$ cat src/rtl/ps2_pkg.sv
// Shared PS/2 types, parity helper and keyboard command constants.
package ps2_pkg;

   typedef enum logic [2:0] {
      IDLE,
      INHIBIT,
      RELEASE,
      SHIFT,
      ACK,
      WAIT_IDLE,
      DONE
   } ps2_state_e;

   localparam logic [7:0] PS2_CMD_SET_LED = 8'hED;
   localparam logic [7:0] PS2_CMD_ENABLE  = 8'hF4;
   localparam logic [7:0] PS2_CMD_RESET   = 8'hFF;

   function automatic logic odd_parity(input logic [7:0] d);
      return ~^d;
   endfunction

endpackage

$ cat src/rtl/ps2_clk_filter.sv
// PS/2 clock conditioner: 2-flop synchronizer plus a stability filter.
// Also usable by the keyboard receiver.
module ps2_clk_filter #(
   parameter int unsigned FILTER_LEN = 8
) (
   input  logic clk,
   input  logic rst_n,
   input  logic clk_i,
   output logic level_o,
   output logic fall_o
);

   localparam int unsigned CW = $clog2(FILTER_LEN + 1);

   logic          s1_q, s2_q;
   logic          filt_q, filt_d;
   logic          fall_q;
   logic [CW-1:0] cnt_q, cnt_d;

   // Level only flips after FILTER_LEN consecutive samples disagree with it.
   always_comb begin
      filt_d = filt_q;
      cnt_d  = '0;
      if (s2_q != filt_q) begin
         if (cnt_q == CW'(FILTER_LEN - 1)) filt_d = s2_q;
         else                              cnt_d  = cnt_q + 1'b1;
      end
   end

   always_ff @(posedge clk or negedge rst_n) begin
      if (!rst_n) begin
         s1_q   <= 1'b1;
         s2_q   <= 1'b1;
         filt_q <= 1'b1;
         cnt_q  <= '0;
         fall_q <= 1'b0;
      end else begin
         s1_q   <= clk_i;
         s2_q   <= s1_q;
         filt_q <= filt_d;
         cnt_q  <= cnt_d;
         fall_q <= filt_q & ~filt_d;
      end
   end

   assign level_o = filt_q;
   assign fall_o  = fall_q;

endmodule

$ cat src/rtl/ps2_host_tx.sv
// PS/2 host-to-device command transmitter using the request-to-send sequence.
// Lines are open-drain: the *_oe outputs only ever pull low.
module ps2_host_tx
   import ps2_pkg::*;
#(
   parameter int unsigned INHIBIT_CYC   = 6000,
   parameter int unsigned START_TMO_CYC = 750000,
   parameter int unsigned FRAME_TMO_CYC = 100000,
   parameter int unsigned FILTER_LEN    = 8
) (
   input  logic       clk,
   input  logic       rst_n,
   input  logic [7:0] tx_data,
   input  logic       tx_valid,
   output logic       tx_ready,
   output logic       done,
   output logic       ack_ok,
   output logic       err,
   output logic       rx_inhibit,
   input  logic       ps2_clk_i,
   output logic       ps2_clk_oe,
   input  logic       ps2_data_i,
   output logic       ps2_data_oe
);

   localparam int unsigned TMO_MAX = (START_TMO_CYC > FRAME_TMO_CYC) ? START_TMO_CYC : FRAME_TMO_CYC;
   localparam int unsigned TW      = $clog2(TMO_MAX + 1);

   ps2_state_e    state_q, state_d;
   logic [TW-1:0] timer_q;
   logic [3:0]    idx_q;
   logic [7:0]    data_q;
   logic          par_q, dbit_q, ack_ok_q, err_q;
   logic          data_s1_q, data_s2_q;
   logic          clk_filt, fall;
   logic          accept, fail;
   logic          inh_last, start_tmo, frame_tmo;

   ps2_clk_filter #(.FILTER_LEN(FILTER_LEN)) u_clk_filter (
      .clk     (clk),
      .rst_n   (rst_n),
      .clk_i   (ps2_clk_i),
      .level_o (clk_filt),
      .fall_o  (fall)
   );

   assign inh_last  = (timer_q == TW'(INHIBIT_CYC - 1));
   assign start_tmo = (timer_q == TW'(START_TMO_CYC - 1));
   assign frame_tmo = (timer_q == TW'(FRAME_TMO_CYC - 1));

   always_ff @(posedge clk or negedge rst_n) begin
      if (!rst_n) state_q <= IDLE;
      else        state_q <= state_d;
   end

   // Timeouts are checked before falls so a coincident timeout wins.
   always_comb begin
      state_d = state_q;
      accept  = 1'b0;
      fail    = 1'b0;
      unique case (state_q)
         IDLE:      if (tx_valid) begin accept = 1'b1; state_d = INHIBIT; end
         INHIBIT:   if (inh_last) state_d = RELEASE;
         RELEASE:   if (start_tmo) fail = 1'b1; else if (fall) state_d = SHIFT;
         SHIFT:     if (frame_tmo) fail = 1'b1; else if (fall && idx_q == 4'd9) state_d = ACK;
         ACK: begin
            if (frame_tmo)                  fail = 1'b1;
            else if (fall && data_s2_q)     fail = 1'b1;
            else if (fall)                  state_d = WAIT_IDLE;
         end
         WAIT_IDLE: if (frame_tmo) fail = 1'b1; else if (clk_filt && data_s2_q) state_d = DONE;
         DONE:      state_d = IDLE;
         default:   state_d = IDLE;
      endcase
      if (fail) state_d = DONE;
   end

   always_comb begin
      ps2_clk_oe  = 1'b0;
      ps2_data_oe = 1'b0;
      unique case (state_q)
         INHIBIT: begin ps2_clk_oe = 1'b1; ps2_data_oe = inh_last; end
         RELEASE: ps2_data_oe = 1'b1;
         SHIFT:   ps2_data_oe = dbit_q;
         default: ;
      endcase
   end

   // Fall 1 is taken in RELEASE and drives bit 0, so idx_q holds the next bit index
   // once in SHIFT; the frame timer starts at 1 to count that first fall cycle.
   always_ff @(posedge clk or negedge rst_n) begin
      if (!rst_n) begin
         timer_q   <= '0;
         idx_q     <= '0;
         data_q    <= '0;
         par_q     <= 1'b0;
         dbit_q    <= 1'b0;
         ack_ok_q  <= 1'b0;
         err_q     <= 1'b0;
         data_s1_q <= 1'b1;
         data_s2_q <= 1'b1;
      end else begin
         data_s1_q <= ps2_data_i;
         data_s2_q <= data_s1_q;
         unique case (state_q)
            IDLE: if (accept) begin
               data_q   <= tx_data;
               par_q    <= odd_parity(tx_data);
               ack_ok_q <= 1'b0;
               err_q    <= 1'b0;
               timer_q  <= '0;
            end
            INHIBIT: timer_q <= inh_last ? '0 : timer_q + 1'b1;
            RELEASE: begin
               idx_q <= '0;
               if (fall) begin
                  timer_q <= TW'(1);
                  idx_q   <= 4'd1;
                  dbit_q  <= ~data_q[0];
               end else begin
                  timer_q <= timer_q + 1'b1;
               end
            end
            SHIFT: begin
               timer_q <= timer_q + 1'b1;
               if (fall) begin
                  idx_q <= idx_q + 1'b1;
                  if (idx_q < 4'd8)       dbit_q <= ~data_q[idx_q[2:0]];
                  else if (idx_q == 4'd8) dbit_q <= ~par_q;
                  else                    dbit_q <= 1'b0;
               end
            end
            ACK, WAIT_IDLE: timer_q <= timer_q + 1'b1;
            default: ;
         endcase
         if (fail) begin
            ack_ok_q <= 1'b0;
            err_q    <= 1'b1;
         end else if (state_q == WAIT_IDLE && state_d == DONE) begin
            ack_ok_q <= 1'b1;
            err_q    <= 1'b0;
         end
      end
   end

   assign tx_ready   = (state_q == IDLE);
   assign rx_inhibit = (state_q != IDLE);
   assign done       = (state_q == DONE);
   assign ack_ok     = ack_ok_q;
   assign err        = err_q;

endmodule
$ cat config.mk
export PLATFORM = ihp-sg13g2
export DESIGN_NAME = ps2_host_tx
export DESIGN_NICKNAME = d
export VERILOG_FILES = /design/src/rtl/ps2_pkg.sv /design/src/rtl/ps2_clk_filter.sv /design/src/rtl/ps2_host_tx.sv
export SDC_FILE = /design/constraint.sdc
export NUM_CORES = 1
export LEC_CHECK = 0
export BUFFER_PORTS_ARGS = -buffer_cell sg13g2_buf_1
export CELL_PAD_IN_SITES_DETAIL_PLACEMENT = 1
export CELL_PAD_IN_SITES_GLOBAL_PLACEMENT = 1
export CORE_MARGIN = 20
export CORE_UTILIZATION = 48
export DETAILED_ROUTE_END_ITERATION = 8
export GPL_TIMING_DRIVEN = 0
export PLACE_DENSITY_LB_ADDON = 0.1
export SYNTH_ARGS = -nofsm -noshare
export SYNTH_HDL_FRONTEND = slang
export SYNTH_SLANG_ARGS = --single-unit
$ cat constraint.sdc
create_clock -name clk -period 1.7 [get_ports clk]
set_input_delay 0.085 -clock clk [delete_from_list [all_inputs] [get_ports clk]]
set_output_delay 0.085 -clock clk [all_outputs]
set_load 0.02 [all_outputs]
==> impl_metrics.yaml <==
run_status:
  status: "complete, no violations"
hold_path:
  hold_path.class: "in -> reg"
  holdPathStages: 2
  hold_start: "tx_data[3]"
floorplanning:
  io_pins: 20
  nWellTaps: 0
  die_y_um: 140
  core-area_um2: 9430
  rows: 25
  start_util_pct: 51.2
  die_w_um: 140
  die-area_um2: 19700
clock_network:
  cts.sinks: 49
  ctsHtreeMaxLevel: 3
  clk_root_buffer_cell: "buf_4"
  cts_made_buffers: 9
  clock_latency_ns: 0.23
  clk_pin_slew_worst_paths_ns: 0.05
  clockBufferDepth: 2
  cts_tree: "done"
layout:
  drive_gt1_share_pct: 3.77
  fin_nets: 353
  final_util_pct: 56.3
  antennaDiodeCount: 0
  syn_to_final_growth_pct: 10.0
synthesis:
  syn-cell-area_um2: 4830
  ys_ff_latch: 49
  ys_warn_count: 1
  yosysUniqueCellTypes: 29
  ys_seq_area_share_pct: 49.7
  synthesis.nets: 303
  avgSynthCellArea_um2: 16.6
  synth_ff_type: "dfrbpq_1"
  synth_cells: 290
route:
  wirelength_um: 8750
  drc_errors: 0
  vias: 2147
  ant_nets: 0
  dr.pass1.iters: 4
  routed_via_density: 6.22
  drt_iter0_markers: 89
  wl_per_cell_um: 25.4
setup_path:
  critical_path_class: "reg -> reg"
  crit_required_ns: 1.82
  endpoint_kind: "flip-flop"
  cp-startpoint: "timer_q[0]"
  r2r_start: "timer_q[0]"
  worst-path-max-fanout: 8
  crit_arrival_ns: 1.69
  startpoint_type: "flip-flop"
  reg2regPathDepth: 8
place:
  place_hpwl_um: 6640
  place.gp.congestion: 0.491
  port_buffers: 19
global_route:
  grt_pass1_wl_um: 14100
  grtUsageTotal_pct: 6.30
  overflow: 0
  grt_pass1_vias: 2257
  grt_max_degree: 9
  antenna_found_initial: 0
timing:
  rsz0062_at_grt: "no"
  post-route-min-period_ns: 1.58
  skew_ns: 0.00718
  setup_viol: 0
  hold_violations: 0
  drv_fanout: 0
  max_freq_ghz: 0.635
  tightest_slew_ns: 0.341
  relSlewSlack_pct: 86.4
  timing.hold.ws_ns: 0.0573
  setup_tns_ns: 0
  final.period_utilization_pct: 92.7
  slew_viol_final: 0
power_and_ir_drop:
  p_per_area_nw_per_um2: 510
  p_leak_nw: 251
  finalPower_mw: 2.71
  vdd_drop_max_uv: 4100
job:
  cap_violations: 0
## metrics by stage
step                      setup WS [ns]  instances  cell area, µm²
after detailed placement        -0.0772        324            5070
after CTS                        0.0522        344            5290
after global placement          0.00678        309            4970
after floorplan                   0.263        290            4830
after global routing            0.00389        345            5310
final                             0.124        345            5310
## cells in the final DEF (no fill, tap or decap), drive strengths merged
| master | count |
|---|---|
| o21ai | 18 |
| inv | 25 |
| and4 | 2 |
| nand4 | 7 |
| or2 | 3 |
| nand3b | 3 |
| nand3 | 13 |
| a22oi | 7 |
| dfrbpq | 49 |
| a221oi | 3 |
| xor2 | 10 |
| mux2 | 11 |
| a21o | 6 |
| or3 | 3 |
| nand2 | 25 |
| xnor2 | 14 |
| nor2b | 5 |
| and2 | 5 |
| or4 | 5 |
| mux4 | 2 |
| dlygate4sd3 | 2 |
| nor3 | 13 |
| nor2 | 36 |
| and3 | 2 |
| nand2b | 3 |
| a21oi | 11 |
| buf | 57 |
| nor4 | 5 |
## flip-flops by register name, summed over array words and instances, names as in the netlist
register / count
timer_q: 20
data_q: 8
idx_q: 4
u_clk_filter.cnt_q: 4
state_q: 3
ack_ok: 1
data_s1_q: 1
data_s2_q: 1
dbit_q: 1
err: 1
par_q: 1
u_clk_filter.fall_o: 1
u_clk_filter.level_o: 1
u_clk_filter.s1_q: 1
u_clk_filter.s2_q: 1
## metal layers
layer / routed length [µm] / part of all wire (%) / up-vias / GRT usage (%)
Metal4: 87 / 0.99 / 0 / 0
Metal3: 3750 / 43 / 19 / 9.45
Metal2: 4910 / 56 / 975 / 16.6
Metal1: - / - / 1153 / -
Metal5: 0 / 0 / - / 0
## cells by family after synthesis
group	Yosys count	synth area share [%]
simple gates	130	24.2
flops	49	49.7
compound gates	45	9.50
buf+inv	29	3.68
xor+xnor	24	7.22
mux	13	5.71
## final timing paths
path | end | slack (ns)
min in group asynchronous | dbit_q | 0.30
max reg2reg | ack_ok | 0.12
max | ack_ok | 0.12
min reg2reg | data_s2_q | 0.20
min | data_q[3] | 0.06
max in group asynchronous | timer_q[5] | 1.04
## power breakdown
part	internal [mW]	switching [mW]
Clock	0.208	0.269
Combinational	0.174	0.157
Sequential	1.81	0.0984
Total	2.19	0.524
## cell usage after synthesis (4+ instances only)
cell type | count | area (µm²)
o21ai_1 | 18 | 163
nor3_1 | 12 | 109
nor4_1 | 5 | 54.4
nand2_1 | 25 | 181
dfrbpq_1 | 49 | 2400
a22oi_1 | 7 | 75.9
and2_1 | 5 | 45.4
buf_1 | 11 | 79.8
inv_1 | 18 | 98.0
xor2_1 | 10 | 145
a21oi_1 | 11 | 99.8
nor2b_1 | 5 | 45.4
or4_1 | 4 | 58.1
nand3_1 | 13 | 118
mux2_1 | 11 | 200
nor2_1 | 36 | 261
nand4_1 | 7 | 76.2
xnor2_1 | 14 | 203
a21o_1 | 6 | 76.2
## critical path: stages (launching register included)
cell	delay, ns
dfrbpq_1	0.19
buf_1	0.15
nand4_1	0.19
buf_1	0.14
or4_2	0.29
nor3_1	0.11
a21o_1	0.10
a22oi_1	0.14
a21o_1	0.15
## area by class of cell
type,count,area (µm²)
Sequential cell,49,2400
Timing Repair Buffer,39,301
Fill cell,613,4120
Clock buffer,9,131
Clock inverter,7,38.1
Inverter,18,98.0
Buffer,11,79.8
Multi-Input combinational cell,212,2260
## what timing repair did
action,4_1_cts,5_1_grt
hold buffers,2,0
hold endpoints to repair,2,0
setup buffers,2,1
gates resized for setup,0,2
pin swaps,1,2
endpoints found under the setup margin,16,6
Power figures use the tool's default switching activity.
